<file path="src/rtl/stepper_pkg.sv">
// Purpose : shared types and helpers for the stepper phase monitor.
// Latency : n/a (types, constants and pure functions only).
// Backpr. : n/a.
package stepper_pkg;

    typedef enum logic [1:0] {
        IDLE  = 2'd0,
        TRACK = 2'd1,
        FAULT = 2'd2
    } state_t;

    localparam logic [1:0] FLT_NONE    = 2'd0;
    localparam logic [1:0] FLT_ILLEGAL = 2'd1;
    localparam logic [1:0] FLT_SKIP    = 2'd2;

    localparam logic [3:0] PH_IN1 = 4'b0001;
    localparam logic [3:0] PH_IN2 = 4'b0010;
    localparam logic [3:0] PH_IN3 = 4'b0100;
    localparam logic [3:0] PH_IN4 = 4'b1000;

    // Clockwise successor: 0001 -> 1000 -> 0100 -> 0010 -> 0001
    function automatic logic [3:0] rot_right(input logic [3:0] p);
        return {p[0], p[3:1]};
    endfunction

    // Anti-clockwise successor: 0001 -> 0010 -> 0100 -> 1000 -> 0001
    function automatic logic [3:0] rot_left(input logic [3:0] p);
        return {p[2:0], p[3]};
    endfunction

    function automatic logic is_legal(input logic [3:0] p);
        return (p == PH_IN1) || (p == PH_IN2) || (p == PH_IN3) || (p == PH_IN4);
    endfunction

endpackage

</file>
<file path="src/rtl/phase_glitch_filter.sv">
// Purpose : optional 2-flop sync + stability counter on the 4 phase lines.
// Latency : FILT_CYC cycles to o_stable (plus 2 when PHASE_SYNC_EN is defined).
// Backpr. : none; free-running, o_changed is a one-cycle strobe.
// Ports   : i_clk, i_rst (sync, active-high), i_phase -> o_stable, o_changed.
// Macro   : PHASE_SYNC_EN adds the synchronizer in front of the filter.
module phase_glitch_filter #(
    parameter int FILT_CYC = 4
) (
    input  logic       i_clk,
    input  logic       i_rst,
    input  logic [3:0] i_phase,
    output logic [3:0] o_stable,
    output logic       o_changed
);

    localparam int CW = $clog2(FILT_CYC + 1);

    logic [3:0]    w_sample;
    logic [3:0]    r_last;
    logic [3:0]    r_stable;
    logic          r_changed;
    logic [CW-1:0] r_cnt;
    logic [CW-1:0] w_cnt_nxt;

`ifdef PHASE_SYNC_EN
    logic [3:0] r_sync1;
    logic [3:0] r_sync2;

    always_ff @(posedge i_clk) begin
        if (i_rst) begin
            r_sync1 <= '0;
            r_sync2 <= '0;
        end else begin
            r_sync1 <= i_phase;
            r_sync2 <= r_sync1;
        end
    end

    assign w_sample = r_sync2;
`else
    assign w_sample = i_phase;
`endif

    // Run length of the current sample; a new value restarts the run at 1.
    always_comb begin
        if (w_sample != r_last) begin
            w_cnt_nxt = CW'(1);
        end else if (r_cnt < CW'(FILT_CYC)) begin
            w_cnt_nxt = r_cnt + CW'(1);
        end else begin
            w_cnt_nxt = r_cnt;
        end
    end

    always_ff @(posedge i_clk) begin
        if (i_rst) begin
            r_last    <= '0;
            r_cnt     <= '0;
            r_stable  <= '0;
            r_changed <= 1'b0;
        end else begin
            r_last    <= w_sample;
            r_cnt     <= w_cnt_nxt;
            r_changed <= 1'b0;
            if ((w_cnt_nxt == CW'(FILT_CYC)) && (w_sample != r_stable)) begin
                r_stable  <= w_sample;
                r_changed <= 1'b1;
            end
        end
    end

    assign o_stable  = r_stable;
    assign o_changed = r_changed;

endmodule

</file>
<file path="src/rtl/stepper_phase_monitor.sv">
// Purpose : decode filtered 4-phase one-hot drive into position/dir/period, flag faults/stalls.
// Latency : phase change -> o_step_pulse = FILT_CYC+1 cycles (2+FILT_CYC+1 with PHASE_SYNC_EN).
// Backpr. : none; outputs are level/pulse status, no handshake.
// Ports   : i_clk, i_rst, i_phase_in, i_clear -> o_position, o_dir, o_step_pulse,
//           o_step_period, o_period_valid, o_stalled, o_fault, o_fault_code.
// Macro   : PHASE_SYNC_EN (consumed by phase_glitch_filter).
module stepper_phase_monitor
    import stepper_pkg::*;
#(
    parameter int FILT_CYC  = 4,
    parameter int POS_W     = 16,
    parameter int PER_W     = 20,
    parameter int STALL_CYC = 200000
) (
    input  logic                    i_clk,
    input  logic                    i_rst,
    input  logic [3:0]              i_phase_in,
    input  logic                    i_clear,
    output logic signed [POS_W-1:0] o_position,
    output logic                    o_dir,
    output logic                    o_step_pulse,
    output logic [PER_W-1:0]        o_step_period,
    output logic                    o_period_valid,
    output logic                    o_stalled,
    output logic                    o_fault,
    output logic [1:0]              o_fault_code
);

    localparam logic [PER_W-1:0] PER_MAX = {PER_W{1'b1}};
    localparam logic [PER_W-1:0] STALL_V = PER_W'(STALL_CYC);

    logic [3:0] w_stable;
    logic       w_changed;

    phase_glitch_filter #(.FILT_CYC(FILT_CYC)) u_filt (
        .i_clk     (i_clk),
        .i_rst     (i_rst),
        .i_phase   (i_phase_in),
        .o_stable  (w_stable),
        .o_changed (w_changed)
    );

    state_t                  r_state;
    state_t                  w_state_nxt;
    logic [3:0]              r_ref;
    logic signed [POS_W-1:0] r_position;
    logic                    r_dir;
    logic                    r_step_pulse;
    logic [PER_W-1:0]        r_step_period;
    logic [PER_W-1:0]        r_per_cnt;
    logic                    r_period_valid;
    logic                    r_step_seen;
    logic                    r_stalled;
    logic                    r_fault;
    logic [1:0]              r_fault_code;

    logic       w_legal;
    logic       w_is_cw;
    logic       w_is_ccw;
    logic       w_seed;
    logic       w_step_ev;
    logic       w_fault_ev;
    logic [1:0] w_fault_kind;

    // State register
    always_ff @(posedge i_clk) begin
        if (i_rst) begin
            r_state <= IDLE;
        end else begin
            r_state <= w_state_nxt;
        end
    end

    // Next state
    always_comb begin
        w_state_nxt = r_state;
        if (i_clear) begin
            w_state_nxt = IDLE;
        end else begin
            case (r_state)
                IDLE:    if (w_legal)    w_state_nxt = TRACK;
                TRACK:   if (w_fault_ev) w_state_nxt = FAULT;
                FAULT:   w_state_nxt = FAULT;
                default: w_state_nxt = IDLE;
            endcase
        end
    end

    // FSM outputs: per-cycle events; clear suppresses all of them.
    always_comb begin
        w_legal      = is_legal(w_stable);
        w_is_cw      = (w_stable == rot_right(r_ref));
        w_is_ccw     = (w_stable == rot_left(r_ref));
        w_seed       = 1'b0;
        w_step_ev    = 1'b0;
        w_fault_ev   = 1'b0;
        w_fault_kind = FLT_NONE;
        if (!i_clear) begin
            case (r_state)
                IDLE: w_seed = w_legal;
                TRACK: begin
                    if (w_changed) begin
                        if (!w_legal) begin
                            w_fault_ev   = 1'b1;
                            w_fault_kind = FLT_ILLEGAL;
                        end else if (w_is_cw || w_is_ccw) begin
                            w_step_ev = 1'b1;
                        end else if (w_stable != r_ref) begin
                            // legal but two positions away: a phase was skipped
                            w_fault_ev   = 1'b1;
                            w_fault_kind = FLT_SKIP;
                        end
                    end
                end
                default: ;
            endcase
        end
    end

    // Datapath
    always_ff @(posedge i_clk) begin
        if (i_rst) begin
            r_ref          <= '0;
            r_position     <= '0;
            r_dir          <= 1'b0;
            r_step_pulse   <= 1'b0;
            r_step_period  <= '0;
            r_per_cnt      <= '0;
            r_period_valid <= 1'b0;
            r_step_seen    <= 1'b0;
            r_stalled      <= 1'b0;
            r_fault        <= 1'b0;
            r_fault_code   <= FLT_NONE;
        end else begin
            r_step_pulse <= w_step_ev;
            if (i_clear) begin
                r_position     <= '0;
                r_per_cnt      <= '0;
                r_period_valid <= 1'b0;
                r_step_seen    <= 1'b0;
                r_stalled      <= 1'b0;
                r_fault        <= 1'b0;
                r_fault_code   <= FLT_NONE;
            end else begin
                if (w_seed) begin
                    r_ref     <= w_stable;
                    r_per_cnt <= PER_W'(1);
                end
                if (w_step_ev) begin
                    r_ref         <= w_stable;
                    r_position    <= w_is_cw ? r_position + POS_W'(1) : r_position - POS_W'(1);
                    r_dir         <= w_is_ccw;
                    r_step_period <= r_per_cnt;
                    r_per_cnt     <= PER_W'(1);
                    r_step_seen   <= 1'b1;
                    r_stalled     <= 1'b0;
                    // the first step's count runs from TRACK entry, not from a step
                    if (r_step_seen) r_period_valid <= 1'b1;
                end else if ((r_state == TRACK) && !w_fault_ev) begin
                    if (r_per_cnt != PER_MAX) r_per_cnt <= r_per_cnt + PER_W'(1);
                    if (r_step_seen && (r_per_cnt >= STALL_V)) r_stalled <= 1'b1;
                end
                if (w_fault_ev) begin
                    r_fault      <= 1'b1;
                    r_fault_code <= w_fault_kind;
                    r_stalled    <= 1'b0;
                end
            end
        end
    end

    assign o_position     = r_position;
    assign o_dir          = r_dir;
    assign o_step_pulse   = r_step_pulse;
    assign o_step_period  = r_step_period;
    assign o_period_valid = r_period_valid;
    assign o_stalled      = r_stalled;
    assign o_fault        = r_fault;
    assign o_fault_code   = r_fault_code;

endmodule

</file>
<file path="config.mk">
export PLATFORM = asap7
export DESIGN_NAME = stepper_phase_monitor
export DESIGN_NICKNAME = d
export VERILOG_FILES = /design/src/rtl/stepper_pkg.sv /design/src/rtl/phase_glitch_filter.sv /design/src/rtl/stepper_phase_monitor.sv
export SDC_FILE = /design/constraint.sdc
export NUM_CORES = 1
export LEC_CHECK = 0
export BUFFER_PORTS_ARGS = -buffer_cell BUFx2_ASAP7_75t_R
export CAP_MARGIN = 10
export CORE_ASPECT_RATIO = 0.8
export CORE_UTILIZATION = 54
export CORNER = BC
export DETAILED_ROUTE_END_ITERATION = 7
export PLACE_DENSITY = 0.79
export SYNTH_ARGS = -nofsm -noshare
export SYNTH_HDL_FRONTEND = slang
export SYNTH_SLANG_ARGS = --single-unit
</file>
<file path="constraint.sdc">
# times in ps, capacitances in fF
create_clock -name i_clk -period 310 [get_ports i_clk]
set_input_delay 62 -clock i_clk [delete_from_list [all_inputs] [get_ports i_clk]]
set_output_delay 62 -clock i_clk [all_outputs]
set_load 5 [all_outputs]
</file>
==> results of run 1 <==
==> layer usage <==
metal	GRT usage (%)	share of wire [%]	vias up	wire [um]
M5	1.854	2.2	0	27
M7	0	0	-	0
M6	0	0	0	0
M2	20.77	38	2511	464
M3	17.98	48	334	598
M1	-	-	1878	-
M4	2.882	12	34	142
==> kinds of logic after synthesis <==
| logic type | Yosys count |
|---|---|
| AND/OR/NAND/NOR | 179 |
| buffers and inverters | 103 |
| flip-flops | 82 |
| AO/OA/AOI/OAI | 119 |
| XOR/XNOR | 34 |
| adder cells (fa/ha/maj) | 1 |
==> registers in the layout, summed over array words and instances (netlist names), 2 cells and up <==
register,cells
r_ref,4
o_step_period,20
o_fault_code,2
o_position,16
r_per_cnt,20
u_filt.r_cnt,3
r_state,2
u_filt.r_last,4
u_filt.o_stable,4
==> cell usage after synthesis, drive strengths merged <==
master and n:
AND3 24, OA21 17, OAI22 5, XNOR2 23, AND5 2, NOR2 11, NOR3 5, AO32 2
AND2 13, OA211 39, OR5 8, NAND2 42, AO21 24, FA 1, OR2 13, AOI21 13
DFFHQN 82, BUF 33, AO33 1, OR4 21, INV 70, OA22 1, OR3 23, AND4 16
OAI21 17, XOR2 11, NAND3 1
==> where the power goes <==
part           internal, mW  total (mW)  switching [mW]
clock network         0.106       0.264           0.158
registers             0.400       0.405         0.00448
logic                0.0532       0.118          0.0646
total                 0.560       0.786           0.227
==> worst max-delay path by stage <==
stage                     end  slack, ps  cells past startpoint
2_1_floorplan  o_position[14]        -13                     14
3_3_place_gp   o_position[14]         21                     11
3_5_place_dp   o_position[14]         14                     11
4_1_cts        o_position[14]         16                     11
5_1_grt        o_position[14]         11                     11
6_report       o_position[14]         16                     11
==> final cells by class <==
cell class	instances	area (um2)	area share [%]
Tap cell	72	2.100	2.884
Timing Repair Buffer	73	5.788	7.951
Multi-Input combinational cell	333	35.93	49.35
Clock buffer	10	1.152	1.582
Sequential cell	82	23.91	32.85
Inverter	70	3.135	4.306
Clock inverter	6	0.7873	1.082
==> per-stage QoR <==
step / total power, mW / utilization [%] / hold slack, ps
2_1_floorplan: 0.5319 / - / 34.37
3_3_place_gp: 0.5366 / 59.47 / 36.28
3_5_place_dp: 0.5380 / 59.47 / 36.36
4_1_cts: 0.7878 / 61.10 / 25.14
5_1_grt: 0.8043 / 61.10 / 24.88
6_report: 0.7863 / 61.10 / 25.60
==> critical path, delay by kind of cell (launching register included) <==
| family | cells | cell delay (ps) |
|---|---|---|
| AND/OR/NAND/NOR | 6 | 145 |
| flip-flops | 1 | 52 |
| XOR/XNOR | 2 | 42 |
| adder cells (fa/ha/maj) | 1 | 22 |
| AO/OA/AOI/OAI | 1 | 16 |
| buffers and inverters | 1 | 8 |
==> impl_results.md, run 1 <==
- Final Skew: 4.387 ps
- CP Launch Type: register
- Main combinational cell family by area after synthesis: simple AND/OR/NAND/NOR gates
- Most common cell after layout, fill and taps aside: DFFHQNx1
- Mapped Area: 65.71 um2
- Rel. slew slack: 77.49%
- R2R setup slack: 16 ps
- Max Cap Viol: 0
- CTS H-tree lvls: 3
- RSZ-0062 raised after global routing: false
- CTS root buf: BUFx4
- Fmax: ~3400 MHz
- Slew Limit Fails: 0
- Placed instance count: 630
- Post-route insts no fill: approximately 650
- Post-synthesis adder-cell area fraction: 0.3106%
- Maximum root-to-sink buffer count: 2
- Crit path from: r_ref[3]
- Crit path max fanout: 4
- CTS Buf Count: 9
- P per Cell Area: 10800 nW/um2
- Worst path required time: 351 ps
- Hold/Removal Path Class: input pin to register
- Sequential-to-total area share from yosys stat: 36.39%
- Compound-Gate Fraction of Synth Area: 20.01%
- Final ANT Viol Nets: 0
- Netlist cell types: 35
- Core area: 119.1 um2
- # setup viols final: 0
- Flops & latches, synth: 82
- Ant. Diodes: 0
- Total negative slack: 0 ps
- Chip height: 11.87 um
- Worst-path cell chain: XNOR2x1 -> AND4x1 -> INVx6 -> FAx1 -> AND4x1 -> AND2x2 -> AND4x1 -> AND4x1 -> OA21x2 -> XNOR2x2 -> AND2x2
- Largest net degree at the start of global routing: 37
- 1st-iter DRT viols: 102
- Number of fill cells: about 620
- Die width: 14.33 um
- Top Ports: 50
- Lkg Pwr: around 51 nW
- Share of cells above drive strength 1: 36.24%
- TritonCTS clock tree: done
- CP arrival: ~340 ps
- CTS sink count: 82
- Worst r2r path cells: 11
- Final design instance area without fill: roughly 73 um2
- # DRC: 0
- Yosys warning total: 1
- Overflow after GRT: 0
- Initial Util: 55.15%
- Status: finished, final reports clean
- Wire per inst: between 1.5 and 2 um
- Simple-gate share of the synthesized area: 25.96%
- Worst-margin pin slew: 72.03 ps
- Xor and xnor area share after synthesis: 8.387%
- DP HPWL: 905.4 um
- CTS clock-pin slew for the worst setup and hold paths: 20 ps
- Final wirelength: 1.233 mm
- HP Start: i_rst
- Number of hold buffers added after cts: 0
- DP Area: slightly above 70 um2
- RR Startpoint: r_ref[3]
- Share of the synthesized area in the top cell type: 36.39%
- CP max stage delay: 52 ps
- Insertion delay to the later sink of the worst-skew pair: 50 ps
- Total vias in the final route: ~4800
- Pre-CTS setup slack: 14.14 ps
- Min Tclk post-route: 294.0 ps
- I/O Buffers: 49
- Peak supply drop: between 0.003 and 0.004 V
- Crit Reg-Reg Endpoint: o_position[14]
- CP endpoint kind: register
- GPL Wtd Cong: 0.5392
- Hold depth: 2
- Post-CTS setup buffers: 0
- Syn Inst Count: a little over 500
- Area delta synth->final: 10.78%
- Site Rows: 36
- Crit-path slowest cell: DFFHQNx1
- Fin crit share: a little over nine tenths
- Nets@finish: roughly 580
- Syn_nets: 526
- Hold Vio Cnt, Final: 0
- Highest-count cells in the layout ignoring fill and taps: DFFHQNx1, INVx1, BUFx2
- Die area: 170.1 um2
- Total iterations of the first detailed-routing run: 4
- GRT Resource Usage Total: 8.956%
- CTS resizes: 0
- Ranking of synthesized cells by area: DFFHQNx1, OA211x2, NAND2x1
- Syn avg cell area: 0.1269 um2
- Worst setup margin: 16.00 ps
- Synth area leader: DFFHQNx1
- Hold EP: o_position[11]
- Vias in the first global route: 4364
- WS Path Type: register to register
- Global-route wire length before repair: 2.000 mm
- CP dominant cell by count: AND4x1
- DR vias/cell: 7.364
Note: power is estimated with default switching activity, not from simulation.
==> run 2, diff against run 1 <==
- ABC_AREA: not set -> 1
- CORE_UTILIZATION: 54 -> 42
- PLACE_DENSITY: 0.79 -> 0.65
==> run 2 against run 1 <==
Net effect: utilization down 13 points; clock power up 35%; register-to-register slack about the same; design area up 18%; critical path depth up 1; setup slack better by 1.0 ps; clock skew down 1.5 ps; power up 19%; maximum frequency up 0.35%; sequential power about the same; critical path type unchanged; largest power group unchanged; highest routed layer unchanged.
==> impl_results.md, run 2 <==
- Status: finished, final reports clean (unchanged)
- CTS H-tree lvls: 3 (unchanged)
- WS Path Type: register to register (unchanged)
- Simple-gate share of the synthesized area: 22.85% (was 25.96%)
- Wire per inst: 1.849 um (was 1.909 um)
- Worst setup margin: 17.03 ps (was 16.00 ps)
- Worst-margin pin slew: 78.86 ps (was 72.03 ps)
- Overflow after GRT: 0 (unchanged)
- TritonCTS clock tree: done (unchanged)
- Min Tclk post-route: 293.0 ps (was 294.0 ps)
- P per Cell Area: 10870 nW/um2 (was 10800 nW/um2)
- Ant. Diodes: 0 (unchanged)
- Post-synth ARST share: 0% (unchanged)
- Syn Inst Count: 632 (was 518)
- Syn avg cell area: 0.1230 um2 (was 0.1269 um2)
- CTS clock-pin slew for the worst setup and hold paths: 20 ps (about the same)
- Vias in the first global route: 4952 (was 4364)
- Highest-count cells in the layout ignoring fill and taps: INVx1, DFFHQNx1, OA21x2 (was DFFHQNx1, INVx1, BUFx2)
- Post-layout util: 47.72% (was 61.10%)
- Largest net degree at the start of global routing: 29 (was 37)
- Crit path buffers/inverters: 2 (was 1)
- RSZ-0062 raised after global routing: false (unchanged)
- CP max stage delay: 58 ps (was 52 ps)
- Nets@finish: 697 (was 577)
- CP Launch Type: register (unchanged)
- Site Rows: 44 (was 36)
- Die width: 17.21 um (was 14.33 um)
- Hold/Removal Path Class: input pin to register (unchanged)
- GPL Wtd Cong: 0.5486 (was 0.5392)
- Tot Pwr: 0.9346 mW (was 0.7863 mW)
- Synth area leader: DFFHQNx1 (unchanged)
- Xor and xnor area share after synthesis: 11.01% (was 8.387%)
- Worst-path cell chain: BUFx3 -> XOR2x2 -> NOR2x1 -> NAND3x1 -> NAND2x2 -> OAI21x1 -> AOI21x1 -> NAND2x2 -> INVx5 -> NAND2x1 -> NAND2x1 -> NOR2x1 (was XNOR2x1 -> AND4x1 -> INVx6 -> FAx1 -> AND4x1 -> AND2x2 -> AND4x1 -> AND4x1 -> OA21x2 -> XNOR2x2 -> AND2x2)
- Post-synthesis adder-cell area fraction: 0.2626% (was 0.3106%)
- DP Area: 83.51 um2 (was 70.86 um2)
- CP arrival: 332 ps (was 335 ps)
- Fmax: 3413 MHz (was 3401 MHz)
- Total negative slack: 0 ps (unchanged)
- Worst path required time: 349 ps (was 351 ps)
- Total iterations of the first detailed-routing run: 3 (was 4)
- Ranking of synthesized cells by area: DFFHQNx1, OA21x2, XOR2x2 (was DFFHQNx1, OA211x2, NAND2x1)
- Total vias in the final route: 5231 (was 4757)
- Hold Vio Cnt, Final: 0 (unchanged)
- Global-route wire length before repair: 2.406 mm (was 2.000 mm)
- Commonest cells post-synth: INVx1, DFFHQNx1, OA21x2 (was DFFHQNx1, INVx1, NAND2x1)
- Final Skew: 2.847 ps (was 4.387 ps)
- Initial Util: 43.12% (was 55.15%)
- Share of cells above drive strength 1: 33.29% (was 36.24%)
- GRT Resource Usage Total: 7.619% (was 8.956%)
- CTS root buf: BUFx4 (unchanged)
- Final design instance area without fill: 86.02 um2 (was 72.80 um2)
- Flops & latches, synth: 82 (unchanged)
- Insertion delay to the later sink of the worst-skew pair: 48 ps (was 50 ps)
- Family with the most delay on the worst path: simple AND/OR/NAND/NOR gates (unchanged)
- Rel. slew slack: 75.36% (was 77.49%)
- CTS Buf Count: 9 (unchanged)
- CTS sink count: 82 (unchanged)
- Number of fill cells: 907 (was 623)
- # DRC: 0 (unchanged)
- Slew Limit Fails: 0 (unchanged)
- Netlist cell types: 37 (was 35)
- Maximum root-to-sink buffer count: 2 (unchanged)
- Mapped Area: 77.73 um2 (was 65.71 um2)
- Max Cap Viol: 0 (unchanged)
- Fin crit share: 94.51% (was 94.84%)
- Lkg Pwr: 59.15 nW (was 51.00 nW)
- Core area: 180.3 um2 (was 119.1 um2)
- Final wirelength: 1.446 mm (was 1.233 mm)
- # setup viols final: 0 (unchanged)
- Chip height: 14.17 um (was 11.87 um)
- DP HPWL: 1.119 mm (was 905.4 um)
- Count leader, synth: INVx1 (was DFFHQNx1)
- Yosys warning total: 1 (unchanged)
- DR vias/cell: 6.689 (was 7.364)
- Crit-path slowest cell: DFFHQNx1 (unchanged)
- Syn_nets: 640 (was 526)
- Synth Flop Type: DFFHQNx1 (unchanged)
- CP endpoint kind: register (unchanged)
- I/O Buffers: 49 (unchanged)
- Share of the synthesized area in the top cell type: 30.76% (was 36.39%)
- Most common cell after layout, fill and taps aside: INVx1 (was DFFHQNx1)
- Sequential-to-total area share from yosys stat: 30.76% (was 36.39%)
- Final ANT Viol Nets: 0 (unchanged)
- Post-CTS setup buffers: 0 (unchanged)
- Main combinational cell family by area after synthesis: compound AO/OA/AOI/OAI gates (was simple AND/OR/NAND/NOR gates)
- Crit path max fanout: 14 (was 4)
- 1st-iter DRT viols: 81 (was 102)
- Pre-CTS setup slack: 19.47 ps (was 14.14 ps)
- Peak supply drop: 0.003402 V (was 0.003726 V)
- Number of hold buffers added after cts: 0 (unchanged)
- Die area: 243.8 um2 (was 170.1 um2)
- CTS resizes: 0 (unchanged)
- Area delta synth->final: 10.67% (was 10.78%)
- Top Ports: 50 (unchanged)
- Compound-Gate Fraction of Synth Area: 26.22% (was 20.01%)
## run 2: cell families after synthesis
logic type,Yosys count
and+or+nand+nor,179
buffers and inverters,130
DFF,82
xor gates and xnor gates,53
adders and majority gates,1
AOI/OAI and AO/OA,187
## run 2: path summary, 6_finish.rpt
kind	slack (ps)	cells after the start	end	startpoint
hold / removal	30	3	u_filt.r_last[0]	i_phase_in[0]
setup reg to reg	17	12	r_per_cnt[5]	u_filt.o_stable[3]
setup / recovery	17	12	r_per_cnt[5]	u_filt.o_stable[3]
hold reg to reg	42	1	o_step_period[17]	r_per_cnt[17]
## run 2: cell type report
| cell class | instances | area (um2) | area share [%] |
|---|---|---|---|
| clock buffer | 13 | 2.260 | 2.627 |
| clock inverter | 3 | 0.2479 | 0.2881 |
| inverter | 108 | 4.782 | 5.559 |
| multi-input combinational | 420 | 46.90 | 54.53 |
| sequential | 82 | 23.91 | 27.80 |
| tap | 88 | 2.566 | 2.983 |
| timing repair buffer | 68 | 5.351 | 6.220 |
## run 2: where the power goes
group / internal, mW / switching [mW]
Combinational: 0.0756 / 0.0993
Clock: 0.204 / 0.152
Sequential: 0.400 / 0.00366
## run 2: per-layer routing
metal	vias to the layer above	routed length, um	track usage [%]
M1	2139	-	-
M7	-	0	0
M5	0	28	1.604
M4	35	95	2.100
M3	220	655	14.21
M6	0	0	0
M2	2837	668	19.06
## run 2: metrics by stage
stage,cells,hold WS (ps)
finish,782,30.08
global route,782,27.45
CTS,782,27.03
detailed placement,766,42.66
global placement,766,42.58
floorplan,632,40.10
## run 2: worst min-delay path, delay by kind of cell
family / cells / cell delay, ps
buffers and inverters: 2 / 22
and+or+nand+nor: 1 / 7
==> run 3, diff against run 2 <==
- CORE_ASPECT_RATIO: 0.8 -> not set
==> run 3 against run 2 <==
Net effect: sequential share of layout area increased by 0.080 points; critical path depth unchanged; clock power decreased by 17%; power decreased by 6.4%; critical path type unchanged; sequential cell count unchanged; worst hold slack improved by 2.0 ps; design area decreased by 0.29%.
==> impl_results.md, run 3 (same netlist as run 2, synthesis figures left out) <==
- WS Path Type: register to register (unchanged)
- GPL Wtd Cong: 0.5910 (was 0.5486)
- Post-layout util: 46.88% (was 47.72%)
- Total vias in the final route: 5191 (was 5231)
- CP Launch Type: register (unchanged)
- Wire per inst: 1.802 um (was 1.849 um)
- Max Cap Viol: 0 (unchanged)
- Insertion delay to the later sink of the worst-skew pair: 48 ps (about the same)
- Status: finished, final reports clean (unchanged)
- Final Skew: 3.099 ps (was 2.847 ps)
- GRT Resource Usage Total: 7.372% (was 7.619%)
- Overflow after GRT: 0 (unchanged)
- Highest-count cells in the layout ignoring fill and taps: INVx1, DFFHQNx1, OA21x2 (unchanged)
- Worst setup margin: 22.24 ps (was 17.03 ps)
- CTS Buf Count: 9 (unchanged)
- DP Area: 83.81 um2 (was 83.51 um2)
- CP arrival: 328 ps (was 332 ps)
- Worst-margin pin slew: 134.8 ps (was 78.86 ps)
- R2R setup slack: 22 ps (was 17 ps)
- CP endpoint kind: register (unchanged)
- Min Tclk post-route: 287.8 ps (was 293.0 ps)
- Most common cell after layout, fill and taps aside: INVx1 (unchanged)
- Hold/Removal Path Class: input pin to register (unchanged)
- TritonCTS clock tree: done (unchanged)
- CTS clock-pin slew for the worst setup and hold paths: 17 ps (was 20 ps)
- Hold Vio Cnt, Final: 0 (unchanged)
- Total negative slack: 0 ps (unchanged)
- Core area: 183.0 um2 (was 180.3 um2)
- Crit path from: u_filt.o_stable[2] (was u_filt.o_stable[3])
- Peak supply drop: 0.003812 V (was 0.003402 V)
- Fmax: 3475 MHz (was 3413 MHz)
- Total iterations of the first detailed-routing run: 3 (unchanged)
- # DRC: 0 (unchanged)
- # setup viols final: 0 (unchanged)
- CTS resizes: 0 (unchanged)
- Crit Reg-Reg Endpoint: r_per_cnt[6] (was r_per_cnt[5])
- Final wirelength: 1.429 mm (was 1.446 mm)
- Initial Util: 42.48% (was 43.12%)
- RSZ-0062 raised after global routing: false (unchanged)
- Maximum root-to-sink buffer count: 2 (unchanged)
- CTS sink count: 82 (unchanged)
- Area delta synth->final: 10.35% (was 10.67%)
- Die width: 15.60 um (was 17.21 um)
- Lkg Pwr: 58.44 nW (was 59.15 nW)
- Worst path required time: 350 ps (was 349 ps)
- Die area: 243.5 um2 (was 243.8 um2)
- Number of hold buffers added after cts: 0 (unchanged)
- Global-route wire length before repair: 2.366 mm (was 2.406 mm)
- Final design instance area without fill: 85.77 um2 (was 86.02 um2)
- Worst r2r path cells: 12 (unchanged)
- Placed instance count: 778 (was 766)
- Slew Limit Fails: 0 (unchanged)
- P per Cell Area: 10200 nW/um2 (was 10870 nW/um2)
- Post-route insts no fill: 793 (was 782)
- DR vias/cell: 6.546 (was 6.689)
- Vias in the first global route: 5121 (was 4952)
- RR Startpoint: u_filt.o_stable[2] (was u_filt.o_stable[3])
- Nets@finish: 697 (unchanged)
- Final ANT Viol Nets: 0 (unchanged)
- Chip height: 15.60 um (was 14.17 um)
- Ant. Diodes: 0 (unchanged)
- I/O Buffers: 49 (unchanged)
- Crit path max fanout: 14 (unchanged)
- DP HPWL: 1.108 mm (was 1.119 mm)
- Rel. slew slack: 57.88% (was 75.36%)
- CTS H-tree lvls: 3 (unchanged)
- CTS root buf: BUFx4 (unchanged)
- Number of fill cells: 945 (was 907)
- 1st-iter DRT viols: 67 (was 81)
- Post-CTS setup buffers: 0 (unchanged)
- Worst setup path end: r_per_cnt[6] (was r_per_cnt[5])
- Fin crit share: 92.83% (was 94.51%)
- Pre-CTS setup slack: 22.79 ps (was 19.47 ps)
- Top Ports: 50 (unchanged)
- Site Rows: 50 (was 44)
- Largest net degree at the start of global routing: 27 (was 29)
- Share of cells above drive strength 1: 33.19% (was 33.29%)
==> run 3: cell count changes in the layout (fill, tap and decap cells not counted), sizes merged <==
cell | before | now
INV | 111 | 108
BUF | 81 | 83
==> run 3: report_power, final <==
part           internal, mW  switching, mW  leakage [nW]  total [mW]
clock network         0.157          0.138          1.63       0.296
registers             0.400        0.00313          13.5       0.403
logic                0.0761         0.0997          43.3       0.176
total                 0.634          0.241          58.4       0.875
==> run 3: area by class of cell <==
type                    count  area [um2]  area share, %
multi-input cells         420       46.90          54.68
flip-flops and latches     82       23.91          27.88
repair buffers             68       5.293          6.170
inverters                 108       4.782          5.575
well taps                 100       2.916          3.400
clock buffers              15       1.968          2.295
==> run 3: worst min-delay path by stage <==
| stage | from | endpoint | slack (ps) | cells past startpoint |
|---|---|---|---|---|
| 4_1_cts | i_phase_in[1] | u_filt.r_last[1] | 30 | 3 |
| 5_1_grt | i_phase_in[1] | u_filt.r_last[1] | 29 | 3 |
| 6_report | i_phase_in[1] | u_filt.r_last[1] | 32 | 3 |
| 2_1_floorplan | r_per_cnt[17] | o_step_period[17] | 40 | 1 |
| 3_3_place_gp | r_per_cnt[17] | o_step_period[17] | 42 | 1 |
| 3_5_place_dp | o_stalled | o_stalled | 42 | 1 |
==> run 3: layer usage <==
layer	global-route usage [%]	wire, um
M2	16.33	573
M3	15.29	718
M4	1.530	88
M5	2.628	48
M6	0	0
M7	0	0
==> run 3: worst max-delay path, cell delays in order, from the launching register on <==
cell	delay, ps
DFFHQNx1	54
BUFx3	24
XOR2x2	27
NOR2x1	10
NAND3x1	17
NAND2x2	12
OAI21x1	14
AOI21x1	21
NAND2x2	34
INVx5	21
NAND2x1	18
OAI21x1	10
NOR2x1	8
==> run 3: per-stage QoR <==
| stage | power, mW | hold slack, ps |
|---|---|---|
| final | 0.8750 | 32.03 |
| after floorplan | 0.5769 | 40.10 |
| after global placement | 0.5933 | 42.36 |
| after global routing | 0.8982 | 29.44 |
| after CTS | 0.8809 | 29.56 |
| after detailed placement | 0.5948 | 41.72 |
